<file path="src/rtl/caxi4interconnect_sync_fifo_ctrl_pkg.sv">
// caxi4interconnect_sync_fifo_ctrl_pkg: width helper shared by the sync FIFO controller files
package caxi4interconnect_sync_fifo_ctrl_pkg;
  function automatic int cnt_w(input int aw);
    return aw + 2;
  endfunction
endpackage

</file>
<file path="src/rtl/caxi4interconnect_sync_fifo_ctrl_if.sv">
// caxi4interconnect_sync_fifo_ctrl_if: push/pop ports and RAM-side bus of the sync FIFO controller
interface caxi4interconnect_sync_fifo_ctrl_if
  import caxi4interconnect_sync_fifo_ctrl_pkg::*;
#(parameter int AW = 4, parameter int W = 8);
  logic flush;
  logic wrValid;
  logic wrReady;
  logic [W-1:0] wrData;
  logic rdValid;
  logic rdReady;
  logic [W-1:0] rdData;
  logic [cnt_w(AW)-1:0] count;
  logic [AW-1:0] fifoWrAddr;
  logic fifoWrite;
  logic [W-1:0] fifoWrData;
  logic [AW-1:0] fifoRdAddr;
  logic [W-1:0] fifoRdData;
  modport slave (
    input flush, wrValid, wrData, rdReady, fifoRdData,
    output wrReady, rdValid, rdData, count, fifoWrAddr, fifoWrite, fifoWrData, fifoRdAddr
  );
  modport master (
    output flush, wrValid, wrData, rdReady, fifoRdData,
    input wrReady, rdValid, rdData, count, fifoWrAddr, fifoWrite, fifoWrData, fifoRdAddr
  );
endinterface

</file>
<file path="src/rtl/caxi4interconnect_sync_fifo_ctrl_out_stage.sv">
// caxi4interconnect_fifo_out_stage: 2-entry head/skid output buffer with in-order capture and pop
module caxi4interconnect_fifo_out_stage #(parameter int W = 8) (
  input  logic         clk,
  input  logic         rst,
  input  logic         cap,
  input  logic         pop,
  input  logic [W-1:0] cap_data,
  output logic [W-1:0] head,
  output logic [1:0]   cnt
);
  logic [W-1:0] skid;
  logic [1:0] rem;
  assign rem = cnt - {1'b0, pop};
  always_ff @(posedge clk)
    if (rst) begin
      head <= '0;
      skid <= '0;
      cnt  <= '0;
    end else begin
      head <= (pop && cnt == 2'd2) ? skid : (cap && rem == 2'd0) ? cap_data : head;
      skid <= (cap && rem == 2'd1) ? cap_data : skid;
      cnt  <= rem + {1'b0, cap};
    end
endmodule

</file>
<file path="src/rtl/caxi4interconnect_sync_fifo_ctrl.sv">
// caxi4interconnect_sync_fifo_ctrl: RAM pointer/occupancy control with a FWFT output stage hiding read latency
module caxi4interconnect_sync_fifo_ctrl
  import caxi4interconnect_sync_fifo_ctrl_pkg::*;
#(
  parameter int HI_FREQ     = 1,
  parameter int FIFO_AWIDTH = 4,
  parameter int FIFO_WIDTH  = 8
) (
  input logic HCLK,
  input logic HRESET,
  caxi4interconnect_sync_fifo_ctrl_if.slave bus
);
  localparam int MW = FIFO_AWIDTH + 1;
  localparam int CW = cnt_w(FIFO_AWIDTH);
  localparam logic [MW-1:0] FULL = MW'(1 << FIFO_AWIDTH);
  logic [FIFO_AWIDTH-1:0] wr_ptr, rd_ptr;
  logic [MW-1:0] mem_count;
  logic [1:0] out_count;
  logic in_flight, push, pop, fetch, cap, clear;
  assign clear = HRESET | bus.flush;
  assign bus.wrReady = !clear && mem_count != FULL;
  assign push = bus.wrValid & bus.wrReady;
  assign pop = bus.rdValid & bus.rdReady;
  // fetch only when the word will have a free output slot by the time it lands
  assign fetch = mem_count != '0 && (3'(out_count) + 3'(in_flight) < 3'd2 + 3'(pop));
  assign cap = (HI_FREQ != 0) ? in_flight : fetch;
  assign bus.rdValid = out_count != 2'd0;
  assign bus.count = CW'(mem_count) + CW'(in_flight) + CW'(out_count);
  assign bus.fifoWrAddr = wr_ptr;
  assign bus.fifoWrite = push;
  assign bus.fifoWrData = bus.wrData;
  assign bus.fifoRdAddr = rd_ptr;
  always_ff @(posedge HCLK)
    if (clear) begin
      wr_ptr    <= '0;
      rd_ptr    <= '0;
      mem_count <= '0;
      in_flight <= 1'b0;
    end else begin
      wr_ptr    <= wr_ptr + FIFO_AWIDTH'(push);
      rd_ptr    <= rd_ptr + FIFO_AWIDTH'(fetch);
      mem_count <= mem_count + MW'(push) - MW'(fetch);
      in_flight <= (HI_FREQ != 0) && fetch;
    end
  caxi4interconnect_fifo_out_stage #(.W(FIFO_WIDTH)) u_out (
    .clk(HCLK),
    .rst(clear),
    .cap(cap),
    .pop(pop),
    .cap_data(bus.fifoRdData),
    .head(bus.rdData),
    .cnt(out_count)
  );
endmodule
</file>
<file path="src/flat_wrapper.sv">
// flat-port wrapper written by rule: the top's interface ports become plain ports
module caxi4interconnect_sync_fifo_ctrl_flat import caxi4interconnect_sync_fifo_ctrl_pkg::*;
#(
  parameter int HI_FREQ     = 1,
  parameter int FIFO_AWIDTH = 4,
  parameter int FIFO_WIDTH  = 8
)
  (HCLK, HRESET, bus_flush, bus_wrValid, bus_wrData, bus_rdReady, bus_fifoRdData, bus_wrReady, bus_rdValid, bus_rdData, bus_count, bus_fifoWrAddr, bus_fifoWrite, bus_fifoWrData, bus_fifoRdAddr);
  caxi4interconnect_sync_fifo_ctrl_if bus_i ();
  input logic HCLK;
  input logic HRESET;
  input wire logic [$bits(bus_i.flush)-1:0] bus_flush;
  input wire logic [$bits(bus_i.wrValid)-1:0] bus_wrValid;
  input wire logic [$bits(bus_i.wrData)-1:0] bus_wrData;
  input wire logic [$bits(bus_i.rdReady)-1:0] bus_rdReady;
  input wire logic [$bits(bus_i.fifoRdData)-1:0] bus_fifoRdData;
  output wire logic [$bits(bus_i.wrReady)-1:0] bus_wrReady;
  output wire logic [$bits(bus_i.rdValid)-1:0] bus_rdValid;
  output wire logic [$bits(bus_i.rdData)-1:0] bus_rdData;
  output wire logic [$bits(bus_i.count)-1:0] bus_count;
  output wire logic [$bits(bus_i.fifoWrAddr)-1:0] bus_fifoWrAddr;
  output wire logic [$bits(bus_i.fifoWrite)-1:0] bus_fifoWrite;
  output wire logic [$bits(bus_i.fifoWrData)-1:0] bus_fifoWrData;
  output wire logic [$bits(bus_i.fifoRdAddr)-1:0] bus_fifoRdAddr;
  assign bus_i.flush = bus_flush;
  assign bus_i.wrValid = bus_wrValid;
  assign bus_i.wrData = bus_wrData;
  assign bus_i.rdReady = bus_rdReady;
  assign bus_i.fifoRdData = bus_fifoRdData;
  assign bus_wrReady = bus_i.wrReady;
  assign bus_rdValid = bus_i.rdValid;
  assign bus_rdData = bus_i.rdData;
  assign bus_count = bus_i.count;
  assign bus_fifoWrAddr = bus_i.fifoWrAddr;
  assign bus_fifoWrite = bus_i.fifoWrite;
  assign bus_fifoWrData = bus_i.fifoWrData;
  assign bus_fifoRdAddr = bus_i.fifoRdAddr;
  caxi4interconnect_sync_fifo_ctrl #(.HI_FREQ(HI_FREQ), .FIFO_AWIDTH(FIFO_AWIDTH), .FIFO_WIDTH(FIFO_WIDTH)) u_core (.HCLK(HCLK), .HRESET(HRESET), .bus(bus_i));
endmodule
</file>
<file path="config.mk">
export PLATFORM = ihp-sg13g2
export DESIGN_NAME = caxi4interconnect_sync_fifo_ctrl_flat
export DESIGN_NICKNAME = d
export VERILOG_FILES = /design/src/rtl/caxi4interconnect_sync_fifo_ctrl_pkg.sv /design/src/rtl/caxi4interconnect_sync_fifo_ctrl_if.sv /design/src/rtl/caxi4interconnect_sync_fifo_ctrl_out_stage.sv /design/src/rtl/caxi4interconnect_sync_fifo_ctrl.sv /design/src/flat_wrapper.sv
export SDC_FILE = /design/constraint.sdc
export NUM_CORES = 1
export LEC_CHECK = 0
export BUFFER_PORTS_ARGS = -buffer_cell sg13g2_buf_2
export CORE_MARGIN = 24
export CORE_UTILIZATION = 25
export CTS_BUF_LIST = sg13g2_buf_8
export DETAILED_ROUTE_END_ITERATION = 8
export PLACE_DENSITY = 0.4
export SLEW_MARGIN = 20
export SYNTH_ARGS = -nofsm -noshare
export SYNTH_HDL_FRONTEND = slang
export SYNTH_SLANG_ARGS = --single-unit
</file>
<file path="constraint.sdc">
create_clock -name HCLK -period 1.3 [get_ports HCLK]
set_input_delay 0 -clock HCLK [delete_from_list [all_inputs] [get_ports HCLK]]
set_output_delay 0 -clock HCLK [all_outputs]
set_load 0.02 [all_outputs]
</file>
==> reports/qor.txt, run 1 <==
All-layer global routing usage - 0.0360
Status - finished, final reports clean
Area of the multi-input gates - 1680 sq um
Tmin final - 1.15 ns
CTS tree - built
Port-buffer cells - 37
Synth Cell Area - 3510 sq um
Die X - 167 um
H-tree levels - 3
Max-fanout violation count - 0
Fin. Hold Viols - 0
Synth area leaders - dfrbpq_1 45%, nor2_1 5.6%, mux2_1 4.6%
Final nets - 327
Cell count after synthesis - 218
Register area - 1570 sq um
GR Overflow Total - 0
Unrepaired setup endpoints after global routing - false
Final Setup Violations - 0
Pwr dens - 560 nW/um^2
Worst-skew pair later-pin latency - 0.17 ns
Post-DRT Antenna Nets - 0
First DRT Iteration DRCs - 80
Share of post-route cells with drive strength above 1 - 0.237
Vias in the first global route - 1,715
Relative slew slack - 0.881
Synth area leader - dfrbpq_1
First-pass GRT wire length - 11.1 mm
Setup TNS - 0 ns
CTS root buffer - buf_8
Chip height - 167 um
Post-synth top area share - 0.446
Initial antenna violation count - 0
Tap Cells - 0
Via density per instance - 5.21
CTS clk-pin slew, worst paths - 0.03 ns
Hpwl dp - 5.51 mm
Sequential share of the synthesized area - 0.446
Worst Hold Class - input pin to output port
Syn. warnings - 1
Slew Viols, Final - 0
Die area - 27,700 sq um
Via count - 1,583
Leakage - 580 nW
Number of fill cells - 939
Required time worst endpoint - 1.34 ns
Global placement routability congestion - 0.477
Mapped Avg Cell Area - 16.1 sq um
Worst slew pin tran - 0.300 ns
CTS Buffer Depth - 2
Top achievable clock speed - 873 MHz
Cell variety after synth - 32
Max Cap Viol - 0
Ant diodes - 0
CP Capture Type - flip-flop
TritonCTS buffer count - 9
CTS Sinks - 32
Arrival @ worst endpoint - 1.19 ns
#FFs+latches synth - 32
Initial Utilization - 0.261
Dpl ws - 0.0966 ns
Largest net degree at the start of global routing - 9
Final worst slack - 0.154 ns
DR WL/cell - 22.7 um
TritonRoute pass-1 iters - 4
DRC Markers - 0
Core area - 13,400 sq um
Top_reg_cell synth - dfrbpq_1
CP Max Fanout - 8
P&R area growth vs syn - 22.4%
Worst reg2reg setup slack - 0.15 ns
Drt total wl - 6.92 mm
Type of origin of the critical path - flip-flop
Highest-count cells in the layout ignoring fill and taps - 42 x buf_2, 32 x tiehi, 30 x dfrbpq_1
# rows - 30
Total chip power - 2.41 mW
Most common cell after layout, fill and taps aside - buf_2
Period utilisation layout - 0.881
IO Count - 54
Post-Route Skew - 0.00357 ns
Peak VDD IR - 0.00467 V
Worst Setup Path Type - flip-flop to flip-flop
-- Yosys cell counts, types with 7 or more instances --
cell type,instances
a21oi_1,15
buf_1,12
dfrbpq_1,32
inv_1,7
mux2_1,9
nand2_1,18
nand3_1,12
nor2_1,27
nor2b_1,8
nor3_2,9
o21ai_1,9
xnor2_1,10
-- worst paths after layout --
| check | from | endpoint | depth (start not counted) |
|---|---|---|---|
| max | u_core.u_out.cnt[0] | u_core.u_out.head[0] | 7 |
| min | bus_wrData[2] | bus_fifoWrData[2] | 0 |
| max reg2reg | u_core.u_out.cnt[0] | u_core.u_out.head[0] | 7 |
| min reg2reg | u_core.u_out.skid[5] | u_core.u_out.skid[5] | 2 |
-- worst max-delay path: stages (launching register included) --
cell and delay [ns]:
dfrbpq_2 0.22, buf_1 0.11, nand3b_1 0.09, buf_1 0.13, buf_2 0.16, mux2_1 0.20, nor2b_1 0.08, nor3_2 0.04
-- timing repair --
item,CTS,global route
hold buffers,0,1
endpoints found under the hold margin,0,1
setup buffers,1,0
pin swaps,1,1
resized for setup,0,4
setup endpoints to repair,1,3
-- routing by layer --
| layer | global-route usage | vias up | routed length, um |
|---|---|---|---|
| Metal2 | 0.0866 | 682 | 3620 |
| Metal1 | - | 887 | - |
| Metal5 | 0 | - | 0 |
| Metal4 | 0.000160 | 0 | 36 |
| Metal3 | 0.0601 | 14 | 3260 |
-- cells by family (layout without fill, tap and decap cells) --
logic type,Yosys count,in the layout,share of synthesized area
AO/OA/AOI/OAI,27,27,0.0717
XOR/XNOR,15,15,0.0620
flip-flops,32,32,0.446
buffers and inverters,27,82,0.0743
AND/OR/NAND/NOR,105,105,0.286
other,1,32,0.00207
multiplexers,11,11,0.0578
-- area by class of cell --
type | count | share of cell area
repair buffers | 66 | 0.131
tie cells | 32 | 0.0540
multi-input cells | 158 | 0.391
flip-flops and latches | 32 | 0.365
clock buffers | 9 | 0.0493
inverters | 7 | 0.00886
-- flip-flops by register name, summed over array words and instances (netlist names) --
register and count:
u_core.bus.fifoRdAddr 4, u_core.bus.fifoWrAddr 4, u_core.u_out.head 8, u_core.u_out.skid 8, u_core.u_out.cnt 2, u_core.mem_count 5
u_core.cap 1
-- metrics by stage --
step                      instance area (sq um)   util  instances  hold slack, ns
after global placement                     4050  0.301        293       0.0000799
final                                      4300  0.320        304       0.0000175
after detailed placement                   4050  0.301        293       0.0000799
after global routing                       4300  0.320        304        0.000138
after CTS                                  4270  0.318        303       0.0000799
after floorplan                            3740      -        249          0.0914
-- where the power goes --
part | internal (mW) | total (mW) | switching [mW]
clock network | 0.507 | 0.801 | 0.294
logic | 0.101 | 0.231 | 0.131
registers | 1.36 | 1.38 | 0.0114
Power figures use the tool's default switching activity.
==> run 2, diff against run 1 <==
--- a/config.mk
+++ b/config.mk
@@ -10,6 +10,7 @@
 export CORE_UTILIZATION = 25
 export CTS_BUF_LIST = sg13g2_buf_8
 export DETAILED_ROUTE_END_ITERATION = 8
+export MAX_ROUTING_LAYER = Metal4
 export PLACE_DENSITY = 0.4
 export SLEW_MARGIN = 20
 export SYNTH_ARGS = -nofsm -noshare
==> run 2 against run 1 <==
  * Clock skew shrank 0.0016 ns
  * Sequential cell count is the same
  * Largest cell class unchanged
  * Combinational power is essentially flat
  * Highest routed layer unchanged
  * Largest power group unchanged
  * Non-clock buffer count shrank 1
  * Maximum frequency grew 0.17%
  * Sequential share of layout area grew 0.14 points
  * Critical path depth is the same
  * Wire length is the same
  * Global-route usage grew 1.4 points
  * Clock power shrank 0.5%
==> reports/qor.txt, run 2 (same netlist as run 1, synthesis figures left out) <==
Relative slew slack - 0.884 (was 0.881)
Via density per instance - 5.22 (was 5.21)
Highest-count cells in the layout ignoring fill and taps - 42 x buf_2, 32 x tiehi, 30 x dfrbpq_1 (unchanged)
CP Capture Type - flip-flop (unchanged)
Placed Area - 4050 sq um (unchanged)
DRC Markers - 0 (unchanged)
Peak VDD IR - 0.00466 V (was 0.00467 V)
Hpwl dp - 5.51 mm (unchanged)
Tap Cells - 0 (unchanged)
Worst Hold Class - input pin to output port (unchanged)
Ant diodes - 0 (unchanged)
DR WL/cell - 22.8 um (was 22.7 um)
Core area - 13,400 sq um (unchanged)
Worst slew pin tran - 0.291 ns (was 0.300 ns)
Required time worst endpoint - 1.34 ns (about the same)
Via count - 1,582 (was 1,583)
Biggest regs - u_core.u_out.head (8), u_core.u_out.skid (8), u_core.mem_count (5) (unchanged)
Top achievable clock speed - 874 MHz (was 873 MHz)
TritonRoute pass-1 iters - 4 (unchanged)
Tmin final - 1.14 ns (was 1.15 ns)
First DRT Iteration DRCs - 73 (was 80)
Post-route cell area - 4290 sq um (was 4300 sq um)
Post-Route Skew - 0.00200 ns (was 0.00357 ns)
Status - finished, final reports clean (unchanged)
Initial Utilization - 0.261 (unchanged)
P&R area growth vs syn - 21.9% (was 22.4%)
Post-DRT Antenna Nets - 0 (unchanged)
CTS tree - built (unchanged)
Metal2 WL - 3.57 mm (was 3.62 mm)
Port-buffer cells - 37 (unchanged)
H-tree levels - 3 (unchanged)
Hold_buf cts - 0 (unchanged)
Vias in the first global route - 1,732 (was 1,715)
# rows - 30 (unchanged)
Final Setup Violations - 0 (unchanged)
Largest net degree at the start of global routing - 9 (unchanged)
Arrival @ worst endpoint - 1.18 ns (was 1.19 ns)
Chip height - 167 um (unchanged)
All-layer global routing usage - 0.0500 (was 0.0360)
CP Max Fanout - 8 (unchanged)
Leakage - 580 nW (about the same)
Worst Setup Path Type - flip-flop to flip-flop (unchanged)
CTS root buffer - buf_8 (unchanged)
Period utilisation layout - 0.880 (was 0.881)
CTS Buffer Depth - 2 (unchanged)
Worst-skew pair later-pin latency - 0.17 ns (about the same)
GR Overflow Total - 0 (unchanged)
Type of origin of the critical path - flip-flop (unchanged)
Unrepaired setup endpoints after global routing - false (unchanged)
TritonCTS buffer count - 9 (unchanged)
Slew Viols, Final - 0 (unchanged)
Drt total wl - 6.92 mm (unchanged)
Share of post-route cells with drive strength above 1 - 0.238 (was 0.237)
Max-fanout violation count - 0 (unchanged)
Initial antenna violation count - 0 (unchanged)
IO Count - 54 (unchanged)
CTS Sinks - 32 (unchanged)
Pwr dens - 561 nW/um^2 (was 560 nW/um^2)
First-pass GRT wire length - 11.1 mm (about the same)
Max Cap Viol - 0 (unchanged)
Global placement routability congestion - 0.586 (was 0.477)
Metal3 wire len - 3.28 mm (was 3.26 mm)
Die area - 27,700 sq um (unchanged)
DR WL Metal4 - 64 um (was 36 um)
Most common cell after layout, fill and taps aside - buf_2 (unchanged)
Final nets - 326 (was 327)
Die X - 167 um (unchanged)
Fin. Hold Viols - 0 (unchanged)
CTS clk-pin slew, worst paths - 0.03 ns (about the same)
Setup TNS - 0 ns (unchanged)
## run 2: cell type report
class,count,area (sq um)
tie,32,232
timing repair buffer,65,548
fill,941,9160
multi-input combinational,158,1680
inverter,7,38.1
sequential,32,1570
clock buffer,9,212
## run 2: metal layers
layer | vias up | share of wire | global-route usage
Metal1 | 886 | - | -
Metal2 | 682 | 0.52 | 0.0854
Metal3 | 14 | 0.47 | 0.0613
Metal4 | 0 | 0.0093 | 0.000160
Metal5 | - | 0 | -
## run 2: worst paths after layout
kind | start | to | slack (ns) | cells after the start
worst max-delay path | u_core.u_out.cnt[0] | u_core.u_out.head[0] | 0.16 | 7
worst min-delay path | bus_wrData[2] | bus_fifoWrData[2] | 0.00002 | 0
worst max register to register | u_core.u_out.cnt[0] | u_core.u_out.head[0] | 0.16 | 7
worst min register to register | u_core.u_out.skid[5] | u_core.u_out.skid[5] | 0.30 | 2
## run 2: stage by stage
stage          setup slack (ns)  total power [mW]  hold WS [ns]  instances  utilization
2_1_floorplan             0.221              1.56        0.0914        249            -
3_3_place_gp              0.104              1.62     0.0000799        293        0.301
5_1_grt                 0.00810              2.51      0.000138        303        0.319
4_1_cts                  0.0555              2.44     0.0000799        303        0.318
3_5_place_dp             0.0966              1.62     0.0000799        293        0.301
6_report                  0.156              2.40     0.0000175        303        0.319
## run 2: repair_timing
| item | in CTS | in global routing |
|---|---|---|
| setup buffers | 1 | 0 |
| gates resized for setup | 0 | 4 |
| pin swaps | 1 | 1 |
| setup endpoints to repair | 1 | 3 |
## run 2: report_power, final
| group | internal, mW | switching, mW |
|---|---|---|
| logic | 0.0990 | 0.130 |
| registers | 1.36 | 0.0113 |
| clock network | 0.507 | 0.290 |
## run 2: critical path: stages (launching register included)
cell	delay, ns
dfrbpq_2	0.22
buf_1	0.11
nand3b_1	0.09
buf_1	0.13
buf_2	0.16
mux2_1	0.19
nor2b_1	0.08
nor3_2	0.04
==> run 3, diff against run 2 <==
--- a/config.mk
+++ b/config.mk
@@ -6,7 +6,6 @@
 export NUM_CORES = 1
 export LEC_CHECK = 0
 export BUFFER_PORTS_ARGS = -buffer_cell sg13g2_buf_2
-export CORE_MARGIN = 24
 export CORE_UTILIZATION = 25
 export CTS_BUF_LIST = sg13g2_buf_8
 export DETAILED_ROUTE_END_ITERATION = 8
==> run 3 against run 2 <==
  * Sequential cell count is the same
  * Global-route usage up 0.57 points
  * Sequential share of layout area is 0.15 points lower
  * Clock-buffer cell count unchanged
  * Sequential power about the same
  * Power decreased by 0.35%
==> reports/qor.txt, run 3 (same netlist as run 1, synthesis figures left out) <==
Worst reg2reg setup slack - 0.16 ns (about the same)
Largest net degree at the start of global routing - 9 (unchanged)
Relative slew slack - 0.905 (was 0.884)
Int Power - 1.97 mW (about the same)
Post-DRT Antenna Nets - 0 (unchanged)
Worst slew pin tran - 0.239 ns (was 0.291 ns)
CTS clk-pin slew, worst paths - 0.02 ns (was 0.03 ns)
Max-fanout violation count - 0 (unchanged)
Final nets - 325 (was 326)
Worst-path cell chain - buf_1 -> and2_1 -> a21oi_2 -> o21ai_1 -> nand3_1 -> xnor2_1 -> buf_2 (was buf_1 -> nand3b_1 -> buf_1 -> buf_2 -> mux2_1 -> nor2b_1 -> nor3_2)
Worst Hold Class - input pin to output port (unchanged)
Critical path buffer and inverter count - 2 (was 3)
Worst Setup Path Type - flip-flop to output port (was flip-flop to flip-flop)
First DRT Iteration DRCs - 116 (was 73)
Required time worst endpoint - 1.30 ns (was 1.34 ns)
Hpwl dp - 5.03 mm (was 5.51 mm)
Crit Reg-Reg Startpoint - u_core.u_out.cnt[1] (was u_core.u_out.cnt[0])
Chip height - 154 um (was 167 um)
Hold EP - bus_fifoWrData[2] (unchanged)
Initial antenna violation count - 0 (unchanged)
All-layer global routing usage - 0.0557 (was 0.0500)
Arrival @ worst endpoint - 1.16 ns (was 1.18 ns)
Vias in the first global route - 1,741 (was 1,732)
Sequential share of power - 0.575 (was 0.573)
Via count - 1,554 (was 1,582)
Biggest regs - u_core.u_out.head (8), u_core.u_out.skid (8), u_core.mem_count (5) (unchanged)
Ant diodes - 0 (unchanged)
Hold Slack - 0.0000175 ns (about the same)
Global placement routability congestion - 0.559 (was 0.586)
IO Count - 54 (unchanged)
Slowest stage delay, CP - 0.20 ns (was 0.22 ns)
CP Max Fanout - 6 (was 8)
Logic pwr share - 0.094 (was 0.095)
GR Overflow Total - 0 (unchanged)
Hold_sp - bus_wrData[2] (unchanged)
Type of origin of the critical path - flip-flop (unchanged)
CTS root buffer - buf_8 (unchanged)
CTS Buffer Depth - 2 (unchanged)
Clock power frac - 0.331 (was 0.332)
# rows - 30 (unchanged)
Top achievable clock speed - 860 MHz (was 874 MHz)
H-tree levels - 3 (unchanged)
Initial Utilization - 0.262 (was 0.261)
Tmin final - 1.16 ns (was 1.14 ns)
TritonCTS buffer count - 9 (unchanged)
Hold Path Depth - 0 (unchanged)
Die area - 23,600 sq um (was 27,700 sq um)
Tap Cells - 0 (unchanged)
Unrepaired setup endpoints after global routing - false (unchanged)
Hold_buf cts - 0 (unchanged)
CTS Sinks - 32 (unchanged)
Sw Ratio - 0.178 (was 0.180)
Final Setup Violations - 0 (unchanged)
Peak VDD IR - 0.00541 V (was 0.00466 V)
Worst-skew pair later-pin latency - 0.17 ns (about the same)
Share of post-route cells with drive strength above 1 - 0.232 (was 0.238)
CP Capture Type - output port (was flip-flop)
Max Cap Viol - 0 (unchanged)
Status - finished, final reports clean (unchanged)
TritonRoute pass-1 iters - 4 (unchanged)
P&R area growth vs syn - 22.5% (was 21.9%)
Fin. Hold Viols - 0 (unchanged)
Period utilisation layout - 0.894 (was 0.880)
Slew Viols, Final - 0 (unchanged)
Family with the most delay on the worst path - simple AND/OR/NAND/NOR gates (was buffers and inverters)
Drt total wl - 6.47 mm (was 6.92 mm)
Setup TNS - 0 ns (unchanged)
Slowest cell on crit path - dfrbpq_2 (unchanged)
DR WL/cell - 21.4 um (was 22.8 um)
Pwr dens - 556 nW/um^2 (was 561 nW/um^2)
Via density per instance - 5.15 (was 5.22)
Leakage - 580 nW (about the same)
CTS tree - built (unchanged)
Post-Route Skew - 0.00277 ns (was 0.00200 ns)
Most common cell after layout, fill and taps aside - buf_2 (unchanged)
DRC Markers - 0 (unchanged)
Die X - 154 um (was 167 um)
Reg2Reg Depth - 6 (was 7)
Highest-count cells in the layout ignoring fill and taps - 38 x buf_2, 32 x tiehi, 30 x dfrbpq_1 (was 42 x buf_2, 32 x tiehi, 30 x dfrbpq_1)
RR Endpoint - u_core.u_out.head[4] (was u_core.u_out.head[0])
Core area - 13,400 sq um (about the same)
Sw power - 0.425 mW (was 0.432 mW)
Port-buffer cells - 37 (unchanged)
First-pass GRT wire length - 10.5 mm (was 11.1 mm)
run 3: power by group through the flow:
stage	clock, mW	sequential (mW)	combinational (mW)
6_report	0.792	1.38	0.226
5_1_grt	0.861	1.38	0.254
4_1_cts	0.815	1.38	0.228
3_5_place_dp	0	1.39	0.227
3_3_place_gp	0	1.39	0.227
2_1_floorplan	0	1.39	0.167
run 3: worst max path at each step:
stage	startpoint	endpoint	slack, ns	cells past startpoint
2_1_floorplan	u_core.u_out.cnt[1]	u_core.u_out.head[5]	0.22	6
3_3_place_gp	u_core.cap	u_core.mem_count[0]	0.07	5
3_5_place_dp	u_core.u_out.cnt[0]	u_core.mem_count[0]	0.07	5
4_1_cts	u_core.u_out.cnt[0]	bus_count[4]	0.03	7
5_1_grt	u_core.u_out.cnt[0]	bus_count[3]	0.009	8
6_report	u_core.u_out.cnt[0]	bus_count[4]	0.14	7
run 3: through the flow:
step	worst slack (ns)	total power [mW]	utilization	instances	instance area, sq um
6_report	0.137	2.39	0.321	302	4300
4_1_cts	0.0301	2.42	0.317	297	4240
5_1_grt	0.00936	2.49	0.321	302	4300
3_5_place_dp	0.0718	1.61	0.301	288	4030
3_3_place_gp	0.0700	1.61	0.301	288	4030
2_1_floorplan	0.221	1.56	-	249	3740
run 3: routing by layer:
metal	routed length, um	GRT usage	up-vias	share of wire
Metal3	2940	0.0674	8	0.45
Metal2	3510	0.0958	661	0.54
Metal5	0	-	-	0
Metal4	16	0.000387	0	0.0025
Metal1	-	-	885	-
run 3: cell type report:
cell class / count / area (sq um)
timing repair buffer: 64 / 566
sequential: 32 / 1570
fill: 916 / 9090
inverter: 7 / 38.1
multi-input combinational: 158 / 1680
clock buffer: 9 / 212
tie: 32 / 232
run 3: timing repair:
action | 4_1_cts | 5_1_grt
setup endpoints to repair | 0 | 7
hold endpoints to repair | 0 | 0
gates resized for setup | 0 | 4
setup buffers | 0 | 5
